### src/rtl/memory_map_unit.sv
// memory_map_unit
//   Pipelined, run-time programmable logical-to-physical address translator.
//   A table of NUM_REGIONS entries {base, sizeLog2, phyBase, attr} is searched
//   in parallel for every request. Index 0 has the highest priority. The
//   winning entry produces a physical address {isUncachable, isIO, raw} and a
//   memory-map type. A miss, or an instruction fetch from a non-executable
//   region, produces an ILLEGAL response. A saturating counter tracks how many
//   ILLEGAL responses have been consumed.
//
// Ports
//   clk, rst_n                       clock, synchronous active-low reset
//   reqValid/reqReady                request handshake
//   reqAddr, reqIsFetch, reqTag      request payload
//   rspValid/rspReady                response handshake
//   rspPhyAddr, rspType, rspTag      response payload (held stable while stalled)
//   cfgWe, cfgIndex, cfgBase,
//   cfgSizeLog2, cfgPhyBase, cfgAttr region table write port, attr = {valid,exec,isIO,isUncachable}
//   cfgLock, locked                  one-way table lock, cleared only by reset
//   faultCount                       saturating count of consumed ILLEGAL responses
module memory_map_unit #(
    parameter int ADDR_WIDTH      = 32,
    parameter int PHY_ADDR_WIDTH  = 32,
    parameter int NUM_REGIONS     = 8,
    parameter int TAG_WIDTH       = 4,
    parameter int FAULT_CNT_WIDTH = 16,
    localparam int IDX_W          = (NUM_REGIONS > 1) ? $clog2(NUM_REGIONS) : 1,
    localparam int RAW_W          = PHY_ADDR_WIDTH - 2
) (
    input  logic                       clk,
    input  logic                       rst_n,
    input  logic                       reqValid,
    output logic                       reqReady,
    input  logic [ADDR_WIDTH-1:0]      reqAddr,
    input  logic                       reqIsFetch,
    input  logic [TAG_WIDTH-1:0]       reqTag,
    output logic                       rspValid,
    input  logic                       rspReady,
    output logic [PHY_ADDR_WIDTH-1:0]  rspPhyAddr,
    output logic [1:0]                 rspType,
    output logic [TAG_WIDTH-1:0]       rspTag,
    input  logic                       cfgWe,
    input  logic [IDX_W-1:0]           cfgIndex,
    input  logic [ADDR_WIDTH-1:0]      cfgBase,
    input  logic [4:0]                 cfgSizeLog2,
    input  logic [RAW_W-1:0]           cfgPhyBase,
    input  logic [3:0]                 cfgAttr,
    input  logic                       cfgLock,
    output logic                       locked,
    output logic [FAULT_CNT_WIDTH-1:0] faultCount
);

    typedef enum logic [1:0] {
        MMT_MEMORY  = 2'd0,
        MMT_IO      = 2'd1,
        MMT_ILLEGAL = 2'd2
    } mmt_e;

    // Region table
    logic [ADDR_WIDTH-1:0] tbl_base [NUM_REGIONS];
    logic [4:0]            tbl_size [NUM_REGIONS];
    logic [RAW_W-1:0]      tbl_phy  [NUM_REGIONS];
    logic [3:0]            tbl_attr [NUM_REGIONS];

    // Stage 1: request plus snapshot of the winning entry
    logic                  s1_valid;
    logic [ADDR_WIDTH-1:0] s1_addr;
    logic [TAG_WIDTH-1:0]  s1_tag;
    logic                  s1_fetch;
    logic                  s1_hit;
    logic [4:0]            s1_size;
    logic [RAW_W-1:0]      s1_phy;
    logic [2:0]            s1_attr;

    // Stage 2: final result
    logic                      s2_valid;
    logic [PHY_ADDR_WIDTH-1:0] s2_phy;
    mmt_e                      s2_type;
    logic [TAG_WIDTH-1:0]      s2_tag;

    logic                      s2_adv;
    logic                      accept;
    logic                      win_hit;
    logic [4:0]                win_size;
    logic [RAW_W-1:0]          win_phy;
    logic [2:0]                win_attr;
    logic [ADDR_WIDTH-1:0]     offset_mask;
    logic [RAW_W-1:0]          raw_addr;
    logic                      fault;
    logic [PHY_ADDR_WIDTH-1:0] phy_next;
    mmt_e                      type_next;

    // S2 drains whenever its slot is empty or consumed; S1 can always hand
    // over when S2 drains, so reqReady stays high at full throughput.
    assign s2_adv   = !s2_valid || rspReady;
    assign reqReady = !s1_valid || s2_adv;
    assign accept   = reqValid && reqReady;

    assign rspValid   = s2_valid;
    assign rspPhyAddr = s2_phy;
    assign rspType    = s2_type;
    assign rspTag     = s2_tag;

    // Table storage: defaults on reset, writes blocked once locked. A write
    // and a lock in the same cycle still performs the write because the lock
    // only takes effect from the next edge.
    always_ff @(posedge clk) begin
        if (!rst_n) begin
            for (int i = 0; i < NUM_REGIONS; i++) begin
                tbl_base[i] <= '0;
                tbl_size[i] <= '0;
                tbl_phy[i]  <= '0;
                tbl_attr[i] <= '0;
            end
            tbl_base[0] <= ADDR_WIDTH'(32'h4000_2000);
            tbl_size[0] <= 5'd0;
            tbl_phy[0]  <= RAW_W'(32'h0000_2000);
            tbl_attr[0] <= 4'b1011;
            tbl_base[1] <= ADDR_WIDTH'(32'h4000_0000);
            tbl_size[1] <= 5'd4;
            tbl_phy[1]  <= RAW_W'(32'h0000_0000);
            tbl_attr[1] <= 4'b1011;
            tbl_base[2] <= ADDR_WIDTH'(32'hA000_0000);
            tbl_size[2] <= 5'd29;
            tbl_phy[2]  <= RAW_W'(32'h0000_0000);
            tbl_attr[2] <= 4'b1001;
            tbl_base[3] <= ADDR_WIDTH'(32'h0000_0000);
            tbl_size[3] <= 5'd16;
            tbl_phy[3]  <= RAW_W'(32'h0000_0000);
            tbl_attr[3] <= 4'b1100;
            tbl_base[4] <= ADDR_WIDTH'(32'h8000_0000);
            tbl_size[4] <= 5'd29;
            tbl_phy[4]  <= RAW_W'(32'h0001_0000);
            tbl_attr[4] <= 4'b1100;
        end else if (cfgWe && !locked && (int'(cfgIndex) < NUM_REGIONS)) begin
            tbl_base[cfgIndex] <= cfgBase;
            tbl_size[cfgIndex] <= cfgSizeLog2;
            tbl_phy[cfgIndex]  <= cfgPhyBase;
            tbl_attr[cfgIndex] <= cfgAttr;
        end
    end

    always_ff @(posedge clk) begin
        if (!rst_n) begin
            locked <= 1'b0;
        end else if (cfgLock) begin
            locked <= 1'b1;
        end
    end

    // Parallel region match. Scanning from the top index down lets the
    // lowest matching index overwrite the others, giving index 0 priority.
    // Low base bits below sizeLog2 are shifted out, so misaligned bases are
    // tolerated.
    always_comb begin
        win_hit  = 1'b0;
        win_size = '0;
        win_phy  = '0;
        win_attr = '0;
        for (int i = NUM_REGIONS - 1; i >= 0; i--) begin
            if (tbl_attr[i][3] &&
                ((reqAddr >> tbl_size[i]) == (tbl_base[i] >> tbl_size[i]))) begin
                win_hit  = 1'b1;
                win_size = tbl_size[i];
                win_phy  = tbl_phy[i];
                win_attr = tbl_attr[i][2:0];
            end
        end
    end

    // Translation of the S1 snapshot. The entry was captured at accept time,
    // so table writes after acceptance cannot affect an in-flight request.
    always_comb begin
        offset_mask = (ADDR_WIDTH'(1) << s1_size) - ADDR_WIDTH'(1);
        raw_addr    = s1_phy + RAW_W'(s1_addr & offset_mask);
        fault       = !s1_hit || (s1_fetch && !s1_attr[2]);
        phy_next    = '0;
        type_next   = MMT_MEMORY;
        if (fault) begin
            type_next = MMT_ILLEGAL;
        end else begin
            phy_next  = {s1_attr[0], s1_attr[1], raw_addr};
            type_next = s1_attr[1] ? MMT_IO : MMT_MEMORY;
        end
    end

    // Two-stage pipeline. S2 payload only changes when it advances with a
    // valid S1, so a stalled response holds every rsp* output steady.
    always_ff @(posedge clk) begin
        if (!rst_n) begin
            s1_valid <= 1'b0;
            s1_addr  <= '0;
            s1_tag   <= '0;
            s1_fetch <= 1'b0;
            s1_hit   <= 1'b0;
            s1_size  <= '0;
            s1_phy   <= '0;
            s1_attr  <= '0;
            s2_valid <= 1'b0;
            s2_phy   <= '0;
            s2_type  <= MMT_MEMORY;
            s2_tag   <= '0;
        end else begin
            if (accept) begin
                s1_valid <= 1'b1;
                s1_addr  <= reqAddr;
                s1_tag   <= reqTag;
                s1_fetch <= reqIsFetch;
                s1_hit   <= win_hit;
                s1_size  <= win_size;
                s1_phy   <= win_phy;
                s1_attr  <= win_attr;
            end else if (s2_adv) begin
                s1_valid <= 1'b0;
            end
            if (s2_adv) begin
                s2_valid <= s1_valid;
                if (s1_valid) begin
                    s2_phy  <= phy_next;
                    s2_type <= type_next;
                    s2_tag  <= s1_tag;
                end
            end
        end
    end

    // Fault counter counts ILLEGAL responses on their handshake and sticks
    // at all-ones.
    always_ff @(posedge clk) begin
        if (!rst_n) begin
            faultCount <= '0;
        end else if (s2_valid && rspReady && (s2_type == MMT_ILLEGAL) &&
                     (faultCount != {FAULT_CNT_WIDTH{1'b1}})) begin
            faultCount <= faultCount + 1'b1;
        end
    end

endmodule

### config.mk
export PLATFORM = asap7
export DESIGN_NAME = memory_map_unit
export DESIGN_NICKNAME = d
export VERILOG_FILES = /design/src/rtl/memory_map_unit.sv
export SDC_FILE = /design/constraint.sdc
export NUM_CORES = 2
export LEC_CHECK = 0
export BUFFER_PORTS_ARGS = -buffer_cell BUFx2_ASAP7_75t_R
export CAP_MARGIN = 5
export CORE_UTILIZATION = 60
export CORNER = TC
export CTS_BUF_LIST = BUFx2_ASAP7_75t_R
export DETAILED_ROUTE_END_ITERATION = 8
export PLACE_DENSITY = 0.8
export SYNTH_ARGS = -nofsm -noshare
export SYNTH_HDL_FRONTEND = slang
export SYNTH_SLANG_ARGS = --single-unit
export TNS_END_PERCENT = 30
### constraint.sdc
# times in ps, capacitances in fF
create_clock -name clk -period 810 [get_ports clk]
set_input_delay 243 -clock clk [delete_from_list [all_inputs] [get_ports clk]]
set_output_delay 243 -clock clk [all_outputs]
set_load 2 [all_outputs]
### asap7_excerpts/config.mk
# Some lines of asap7/config.mk
# The design's config.mk overrides what is set with ?=.
export DONT_USE_CELLS          = *x1p*_ASAP7* *xp*_ASAP7*
export DONT_USE_CELLS          += SDF* ICG*
export PLACE_DENSITY ?= 0.60
export MIN_ROUTING_LAYER       ?= M2
export MIN_CLK_ROUTING_LAYER   ?= M4
export MAX_ROUTING_LAYER       ?= M7
### asap7_excerpts/tech.lef
# Some lines of asap7/lef/asap7_tech_1x_201209.lef
LAYER M1
  TYPE ROUTING ;
  DIRECTION VERTICAL ;
  PITCH 0.036 ;
  WIDTH 0.018 ;
END M1
LAYER M2
  TYPE ROUTING ;
  DIRECTION HORIZONTAL ;
  WIDTH 0.018 ;
  PITCH 0.045 0.036 ;
END M2
LAYER M3
  TYPE ROUTING ;
  DIRECTION VERTICAL ;
  PITCH 0.036 ;
  WIDTH 0.018 ;
END M3
LAYER M4
  TYPE ROUTING ;
  DIRECTION HORIZONTAL ;
  PITCH 0.048 ;
  WIDTH 0.024 ;
END M4
LAYER M5
  TYPE ROUTING ;
  DIRECTION VERTICAL ;
  PITCH 0.048 ;
  WIDTH 0.024 ;
END M5
LAYER M6
  TYPE ROUTING ;
  DIRECTION HORIZONTAL ;
  PITCH 0.064 ;
  WIDTH 0.032 ;
END M6
LAYER M7
  TYPE ROUTING ;
  DIRECTION VERTICAL ;
  PITCH 0.064 ;
  WIDTH 0.032 ;
  TYPE ROUTING ;
  DIRECTION VERTICAL ;
END M7
# Some lines of asap7/lef/asap7sc7p5t_28_R_1x_220121a.lef
SITE asap7sc7p5t
  CLASS CORE ;
  SIZE 0.054 BY 0.270 ;
END asap7sc7p5t
### asap7_excerpts/setRC.tcl
# Some lines of asap7/setRC.tcl
# kohm/um and fF/um, for estimates until the routed wires are extracted.
set_layer_rc -layer M2 -resistance 4.62311E-02 -capacitance 1.84542E-01
set_layer_rc -layer M3 -resistance 3.63251E-02 -capacitance 1.53955E-01
set_layer_rc -layer M4 -resistance 2.03083E-02 -capacitance 1.89434E-01
set_layer_rc -layer M5 -resistance 1.93005E-02 -capacitance 1.71593E-01
set_layer_rc -layer M6 -resistance 1.18619E-02 -capacitance 1.76146E-01
set_layer_rc -layer M7 -resistance 1.25311E-02 -capacitance 1.47030E-01
set_wire_rc -signal -resistance 3.23151E-02 -capacitance 1.73323E-01
set_wire_rc -clock -resistance 5.13971E-02 -capacitance 1.44549E-01
### asap7_excerpts/cells.lib
/* Excerpt of the cell library that the flow read, with its values unchanged. Cells: for some kinds
   of gate, the type with the most instances after synthesis. It also covers part of the worst setup
   path after layout. Delay tables are given for some arcs of that path, cut to the rows and columns
   near its slews and loads. Further tables are examples, with their first few index points only.
   Units and nominal conditions, the same in each file, are given once. Everything else is left out.
   */
/* asap7/lib/NLDM/asap7sc7p5t_AO_RVT_TT_nldm_211120.lib.gz */
library (asap7sc7p5t_AO_RVT_TT_nldm_211120) {
  delay_model : table_lookup;
  capacitive_load_unit (1,ff);
  leakage_power_unit : "1pW";
  time_unit : "1ps";
  voltage_unit : "1V";
  nom_temperature : 25;
  nom_voltage : 0.7;
  operating_conditions (PVT_0P7V_25C) {
    process : 1;
    temperature : 25;
    voltage : 0.7;
  }
  lu_table_template (delay_template_7x7_x1) {
    variable_1 : input_net_transition;
    variable_2 : total_output_net_capacitance;
  }
  power_lut_template (power_template_7x7_x1) {
    variable_1 : input_transition_time;
    variable_2 : total_output_net_capacitance;
  }
  cell (AO21x1_ASAP7_75t_R) {
    area : 0.08748;
    leakage_power () {
      value : 121.333;
    }
    pin (Y) {
      direction : output;
      function : "(A1 * A2) + (B)";
      internal_power () {
        related_pin : "B";
        when : "(!A1 * !A2)";
        rise_power (power_template_7x7_x1) {
          index_1 ("5, 10");
          index_2 ("0.72, 1.44, 2.88");
          values ( \
            "0.101072, 0.105126, 0.108445", \
            "0.096912, 0.100737, 0.104178" \
          );
        }
      }
    }
    pin (A1) {
      direction : input;
      capacitance : 0.556025;
    }
    pin (A2) {
      direction : input;
      capacitance : 0.57002;
    }
    pin (B) {
      direction : input;
      capacitance : 0.570737;
    }
  }
  cell (AOI211x1_ASAP7_75t_R) {
    area : 0.17496;
    pin (Y) {
      direction : output;
      function : "(!A1 * !B * !C) + (!A2 * !B * !C)";
      timing () {
        related_pin : "A1";
        timing_sense : negative_unate;
        timing_type : combinational;
        cell_fall (delay_template_7x7_x1) {
          index_1 ("80, 160");
          index_2 ("0.72, 1.44, 2.88");
          values ( \
            "28.1462, 33.9003, 43.6982", \
            "37.4555, 44.6238, 56.7096" \
          );
        }
      }
    }
    pin (A1) {
      direction : input;
      capacitance : 0.821352;
    }
    pin (A2) {
      direction : input;
      capacitance : 0.905058;
    }
    pin (B) {
      direction : input;
      capacitance : 0.880672;
    }
    pin (C) {
      direction : input;
      capacitance : 0.96419;
    }
  }
}
/* asap7/lib/NLDM/asap7sc7p5t_INVBUF_RVT_TT_nldm_220122.lib.gz */
library (asap7sc7p5t_INVBUF_RVT_TT_nldm_211120) {
  lu_table_template (delay_template_7x7_x1) {
    variable_1 : input_net_transition;
    variable_2 : total_output_net_capacitance;
  }
  cell (BUFx3_ASAP7_75t_R) {
    area : 0.08748;
    pin (Y) {
      direction : output;
      function : "A";
      timing () {
        related_pin : "A";
        timing_sense : positive_unate;
        timing_type : combinational;
        cell_rise (delay_template_7x7_x1) {
          index_1 ("10, 20, 40");
          index_2 ("23.04, 46.08");
          values ( \
            "46.9681, 77.5072", \
            "50.1283, 80.6707", \
            "55.5787, 85.9752" \
          );
        }
      }
    }
    pin (A) {
      direction : input;
      capacitance : 0.62959;
    }
  }
  cell (INVx1_ASAP7_75t_R) {
    area : 0.04374;
    leakage_power () {
      value : 51.1588;
    }
    pin (Y) {
      direction : output;
      function : "!A";
      timing () {
        related_pin : "A";
        timing_sense : negative_unate;
        timing_type : combinational;
        cell_fall (delay_template_7x7_x1) {
          index_1 ("80, 160, 320");
          index_2 ("5.76, 11.52, 23.04, 46.08");
          values ( \
            "47.1425, 68.0362, 105.158, 179.514", \
            "63.7283, 92.1292, 134.491, 208.906", \
            "85.3283, 124.678, 182.428, 267.697" \
          );
        }
      }
    }
    pin (A) {
      direction : input;
      capacitance : 0.619928;
    }
  }
}
/* asap7/lib/NLDM/asap7sc7p5t_OA_RVT_TT_nldm_211120.lib.gz */
library (asap7sc7p5t_OA_RVT_TT_nldm_211120) {
  lu_table_template (delay_template_7x7_x1) {
    variable_1 : input_net_transition;
    variable_2 : total_output_net_capacitance;
  }
  cell (OA21x2_ASAP7_75t_R) {
    area : 0.10206;
    pin (Y) {
      direction : output;
      function : "(A1 * B) + (A2 * B)";
      timing () {
        related_pin : "A2";
        timing_sense : positive_unate;
        timing_type : combinational;
        cell_fall (delay_template_7x7_x1) {
          index_1 ("5, 10");
          index_2 ("2.88, 5.76");
          values ( \
            "27.2029, 32.9431", \
            "28.5773, 34.3032" \
          );
        }
      }
    }
    pin (A1) {
      direction : input;
      capacitance : 0.554684;
    }
    pin (A2) {
      direction : input;
      capacitance : 0.584891;
    }
    pin (B) {
      direction : input;
      capacitance : 0.572654;
    }
  }
}
/* asap7/lib/NLDM/asap7sc7p5t_SEQ_RVT_TT_nldm_220123.lib */
library (asap7sc7p5t_SEQ_RVT_TT_nldm_220123) {
  lu_table_template (delay_template_7x7) {
    variable_1 : input_net_transition;
    variable_2 : total_output_net_capacitance;
  }
  power_lut_template (passive_power_template_7x1) {
    variable_1 : input_transition_time;
  }
  cell (DFFHQNx1_ASAP7_75t_R) {
    area : 0.2916;
    leakage_power () {
      value : 229.737;
    }
    pin (QN) {
      direction : output;
      function : "IQN";
      timing () {
        related_pin : "CLK";
        timing_sense : non_unate;
        timing_type : rising_edge;
        cell_rise (delay_template_7x7) {
          index_1 ("20, 40");
          index_2 ("11.52, 23.04");
          values ( \
            "101.628, 147.28", \
            "107.046, 152.682" \
          );
        }
      }
    }
    pin (CLK) {
      direction : input;
      capacitance : 0.474736;
      internal_power () {
        when : "(!D * !QN)";
        fall_power (passive_power_template_7x1) {
          index_1 ("5, 10, 20");
          values ( \
            "0.573837, 0.570405, 0.564506" \
          );
        }
      }
    }
    pin (D) {
      direction : input;
      capacitance : 0.558822;
    }
    ff (IQN,IQNN) {
      clocked_on : "CLK";
      next_state : "!D";
    }
  }
}
/* asap7/lib/NLDM/asap7sc7p5t_SIMPLE_RVT_TT_nldm_211120.lib.gz */
library (asap7sc7p5t_SIMPLE_RVT_TT_nldm_211120) {
  lu_table_template (delay_template_7x7_x1) {
    variable_1 : input_net_transition;
    variable_2 : total_output_net_capacitance;
  }
  cell (AND3x1_ASAP7_75t_R) {
    area : 0.08748;
    leakage_power () {
      value : 100.76;
    }
    pin (Y) {
      direction : output;
      function : "(A * B * C)";
    }
    pin (A) {
      direction : input;
      capacitance : 0.589755;
    }
    pin (B) {
      direction : input;
      capacitance : 0.553015;
    }
    pin (C) {
      direction : input;
      capacitance : 0.55229;
    }
  }
  cell (NOR2x1_ASAP7_75t_R) {
    area : 0.08748;
    pin (Y) {
      direction : output;
      function : "(!A * !B)";
      timing () {
        related_pin : "B";
        timing_sense : negative_unate;
        timing_type : combinational;
        cell_rise (delay_template_7x7_x1) {
          index_1 ("10, 20, 40, 80");
          index_2 ("0.72, 1.44, 2.88");
          values ( \
            "9.71345, 12.7294, 18.3724", \
            "12.2779, 15.8252, 21.623", \
            "15.6756, 20.4139, 27.8606", \
            "19.9003, 26.358, 36.3008" \
          );
        }
      }
    }
    pin (A) {
      direction : input;
      capacitance : 1.00136;
    }
    pin (B) {
      direction : input;
      capacitance : 1.01718;
    }
  }
  cell (OR2x2_ASAP7_75t_R) {
    area : 0.08748;
    pin (Y) {
      direction : output;
      function : "(A) + (B)";
      timing () {
        related_pin : "B";
        timing_sense : positive_unate;
        timing_type : combinational;
        cell_fall (delay_template_7x7_x1) {
          index_1 ("20, 40");
          index_2 ("2.88, 5.76");
          values ( \
            "30.7461, 36.4453", \
            "36.7419, 42.4701" \
          );
        }
      }
    }
    pin (A) {
      direction : input;
      capacitance : 0.506717;
    }
    pin (B) {
      direction : input;
      capacitance : 0.520764;
    }
  }
}
### Use of the excerpt's cells after synthesis

Instances and area:

| cell type | count | area of all instances (um^2) |
|---|---|---|
| AO21x1 | 792 | 69.284 |
| AND3x1 | 741 | 64.823 |
| DFFHQNx1 | 698 | 203.537 |
| INVx1 | 671 | 29.350 |
| OA21x2 | 154 | 15.717 |
| NOR2x1 | 154 | 13.472 |
| OR2x2 | 133 | 11.635 |
| AOI211x1 | 75 | 13.122 |
| BUFx3 | 41 | 3.587 |
| types not in the excerpt (41) | 2450 | 271.538 |
| all cells | 5909 | 696.064 |

### Slew, load and delay along the final worst setup path

Extracted parasitics: loads include the wires, and delays are computed at the effective capacitance, not at the whole load.

| launch | value |
|---|---|
| kind | register to register |
| launch clock arrival | 145.9 ps |

Arcs:

| cell type | arc | transitions | wire delay to the input (ps) | input transition (ps) | fanout | load (fF) | cell delay (ps) |
|---|---|---|---|---|---|---|---|
| DFFHQNx1 | CLK to QN | rise to rise | 0.0 | 29.4 | 24 | 22.46 | 144.5 |
| INVx1 | A to Y | rise to fall | 2.0 | 215.2 | 16 | 12.95 | 108.3 |
| OA211x2 | B to Y | fall to fall | 1.2 | 135.5 | 3 | 2.43 | 79.4 |
| OR3x1 | C to Y | fall to fall | 0.2 | 22.4 | 3 | 2.40 | 39.0 |
| OA211x2 | C to Y | fall to fall | 0.2 | 25.6 | 1 | 0.91 | 42.7 |
| OA221x2 | B1 to Y | fall to fall | 0.1 | 13.5 | 1 | 0.61 | 31.3 |
| AND5x1 | B to Y | fall to fall | 0.0 | 10.7 | 1 | 0.72 | 21.8 |
| OA21x2 | A1 to Y | fall to fall | 0.1 | 9.1 | 1 | 0.65 | 23.0 |
| OA21x2 | A2 to Y | fall to fall | 0.0 | 8.5 | 5 | 4.40 | 30.9 |
| OR2x2 | B to Y | fall to fall | 0.7 | 22.5 | 5 | 4.98 | 35.3 |
| NOR2x1 | B to Y | fall to rise | 0.6 | 24.5 | 3 | 2.87 | 22.8 |
| BUFx3 | A to Y | rise to rise | 0.4 | 32.0 | 24 | 31.95 | 58.8 |
| AOI211x1 | A1 to Y | rise to fall | 13.6 | 113.9 | 1 | 0.70 | 31.9 |

| end of the path | value |
|---|---|
| data arrival time | 834.9 ps |
| required time | 941.9 ps |
| slack | 107.1 ps |

==> flow_summary.yaml <==
outcome:
  status: "finished with violations"
  violations: "max-slew violations"
yosys:
  synth_area_leader_cell: "DFFHQNx1"
  synthesis.area_sq_um: 696.1
  synthArstFlopShare: 0
  syn_nets: 6028
  synth_top_flop_cell: "DFFHQNx1"
  yosysMostFrequentCell: "AO21x1"
  ys_types: 50
  synth.top_cell.area_share: 0.2924
  seq_area_frac_synth: 0.2924
  yosys_register_bits: 698
  syn_avg_cell_area_sq_um: 0.1178
  syn_inst: 5909
  ys_top_cells_by_area: "DFFHQNx1, AO21x1, AND3x1, BUFx2, XNOR2x2"
  yosysWarnings: 1
  synth_common_cells: "AO21x1, AND3x1, DFFHQNx1"
final_layout:
  multi_input_area_sq_um: 425.9
  fillers: 6080
  fin_cells: 6244
  postLayoutCoreUtil: 0.6191
  stdcell_area_sq_um: 710.9
  synthToLayoutAreaGrowth_pct: 2.130
  drive_above_1_share: 0.3077
  antenna_cells: 0
  seqCellArea_sq_um: 203.7
  final_nets: 5969
die:
  fp.dieArea_sq_mm: 0.001300
  io_pins: 174
  die_x_um: 36.06
  fp.coreArea_sq_mm: 0.001148
  initial_utilization: 0.6062
  die_y_um: 36.06
  rows: 125
sta:
  setup_violations: 0
  finalHoldViolCount: 0
  period_share: 0.8678
  finalClockSkew_ps: 18.88
  tns_ps: 0
  slew_headroom: -0.4029
  post-route-min-period_ps: 702.9
  worstMarginPinSlew_ps: 448.9
  rsz0062_at_grt: "no"
  fmax_ghz: 1.423
  drv_slew: 99
route:
  drt-pass1-iter-count: 5
  drt_iter0_drc: 1641
  routedWlPerCell_um: 3.128
  num_vias: 55610
  post-route-drc-count: 0
  antenna_left: 0
  wirelength_um: 19530
  via_per_inst: 8.906
pwr:
  p_switching_uw: 646.5
  combPwrFrac: 0.196
  p_sw_frac: 0.3066
  internal_power_mw: 1.461
  p_per_area_mw_per_mm2: 2966
  leakagePower_nw: 671.0
  finalPower_mw: 2.108
  power_frac_clock: 0.296
  p_seq_frac: 0.508
  ir_worst_vdd_mv: 1.214
placement:
  placed_cell_area_sq_um: 694.7
  gp_congestion: 0.6268
  port_buffers: 173
  hpwl_um: 13020
  place_inst: 6038
worst_setup_path:
  cp-start-kind: "flip-flop"
  crit_required_ps: 942
  crit_slowest_cell: "DFFHQNx1"
  worstSetupEndpointType: "flip-flop"
  cp_max_fo: 24
  crit_buf_inv: 2
  cpPeakStageDelay_ps: 145
  worst_ep_arrival_time_ps: 835
  crit_family: "compound AO/OA/AOI/OAI gates"
  path_class: "reg2reg"
  path_cells: "INVx1 -> OA211x2 -> OR3x1 -> OA211x2 -> OA221x2 -> AND5x1 -> OA21x2 -> OA21x2 -> OR2x2 -> NOR2x1 -> BUFx3 -> AOI211x1"
cts:
  postCtsSetupBuffers: 0
  clk_pin_slew_ps: 29
  cts_hold_buf: 0
  cts_root_buf: "BUFx2"
  numCtsBuffers: 121
  post_cts_resized: 0
  h-tree-depth: 3
  clk_latency_ps: 150
  clock_path_buffers: 3
  tritoncts: "done"
  cts_sinks: 698
grt:
  grt_pass1_wl_um: 28090
  grt_usage: 0.1732
  grt_pass1_vias: 47640
  grt_max_degree: 168
  grt.overflow.total: 0
worst_hold_path:
  min_path_type: "reg2reg"
run:
  max_cap_violations: 0
==> per-stage QoR <==
stage	hold slack, ps	setup WS, ps
6_report	57.23	107.1
5_1_grt	61.46	95.51
4_1_cts	57.44	127.4
3_5_place_dp	58.38	31.12
3_3_place_gp	58.22	35.32
2_1_floorplan	54.62	111.2
==> registers in the layout (all words and copies together), names as in the netlist, 5 cells and up <==
register / flops
tbl_phy: 240
tbl_base: 256
rspPhyAddr: 32
tbl_size: 40
s1_size: 5
s1_phy: 30
tbl_attr: 32
s1_addr: 30
faultCount: 16
==> cell usage in the layout (no fill, tap or decap), drive strengths merged, types with 12 or more instances in the layout <==
master / netlist / final
AND2: 324 / 324
AND3: 741 / 741
AND4: 55 / 55
AND5: 13 / 13
AO21: 792 / 792
AO211: 44 / 44
AO22: 39 / 39
AO221: 27 / 27
AO31: 14 / 14
AO32: 52 / 52
AOI21: 52 / 52
AOI211: 75 / 75
AOI22: 14 / 14
BUF: 482 / 474
DFFHQN: 698 / 698
INV: 676 / 703
MAJ: 21 / 21
NAND2: 306 / 306
NAND3: 25 / 25
NOR2: 156 / 156
NOR3: 23 / 23
OA21: 154 / 154
OA211: 233 / 233
OA31: 17 / 17
OAI21: 57 / 57
OAI22: 12 / 12
OR2: 133 / 133
OR3: 217 / 217
OR4: 62 / 62
OR5: 19 / 19
XNOR2: 190 / 190
XOR2: 143 / 143
==> power by group through the flow <==
stage	sequential (mW)	clock [mW]	combinational, mW
finish	1.07	0.623	0.414
global route	1.07	0.656	0.426
CTS	1.07	0.614	0.406
detailed placement	1.11	0	0.404
global placement	1.11	0	0.402
floorplan	1.11	0	0.335
==> worst reg2reg max path: stages (launching register included) <==
cell      delay [ps]
DFFHQNx1         145
INVx1            110
OA211x2           81
OR3x1             39
OA211x2           43
OA221x2           31
AND5x1            22
OA21x2            23
OA21x2            31
OR2x2             36
NOR2x1            23
BUFx3             59
AOI211x1          45
==> kinds of logic (layout without fill, tap and decap cells) <==
group / Yosys count / count (layout) / synth area share
buffers and inverters: 1158 / 1180 / 0.09568
DFF: 698 / 698 / 0.2924
and+or+nand+nor: 2074 / 2074 / 0.2699
adders and majority gates: 23 / 23 / 0.004545
xor gates and xnor gates: 333 / 333 / 0.07677
AOI/OAI and AO/OA: 1623 / 1623 / 0.2607
==> worst paths after layout <==
kind | cells after the start | slack [ps] | end | start
max | 12 | 107 | s1_phy[3]$_SDFFE_PN0P_ | tbl_size[0][1]$_SDFFCE_PN0P_
min | 1 | 57 | faultCount[15]$_SDFFE_PN0P_ | faultCount[15]$_SDFFE_PN0P_
max reg2reg | 12 | 107 | s1_phy[3]$_SDFFE_PN0P_ | tbl_size[0][1]$_SDFFCE_PN0P_
min reg2reg | 1 | 57 | faultCount[15]$_SDFFE_PN0P_ | faultCount[15]$_SDFFE_PN0P_
==> routing by layer <==
| layer | GRT usage | wire length (um) | vias up |
|---|---|---|---|
| M1 | - | - | 20200 |
| M7 | 0 | 0 | - |
| M5 | 0.03214 | 527 | 20 |
| M3 | 0.3316 | 8868 | 5328 |
| M2 | 0.4098 | 6144 | 29530 |
| M4 | 0.07470 | 3974 | 529 |
| M6 | 0 | 16 | 0 |
==> final cells by class <==
| cell class | count | area share |
|---|---|---|
| clock buffer | 174 | 0.01784 |
| clock inverter | 30 | 0.003733 |
| inverter | 676 | 0.04174 |
| multi-input combinational | 4053 | 0.5991 |
| sequential | 698 | 0.2865 |
| tap | 313 | 0.01284 |
| timing repair buffer | 300 | 0.03819 |
(Power assumes the default switching activity.)
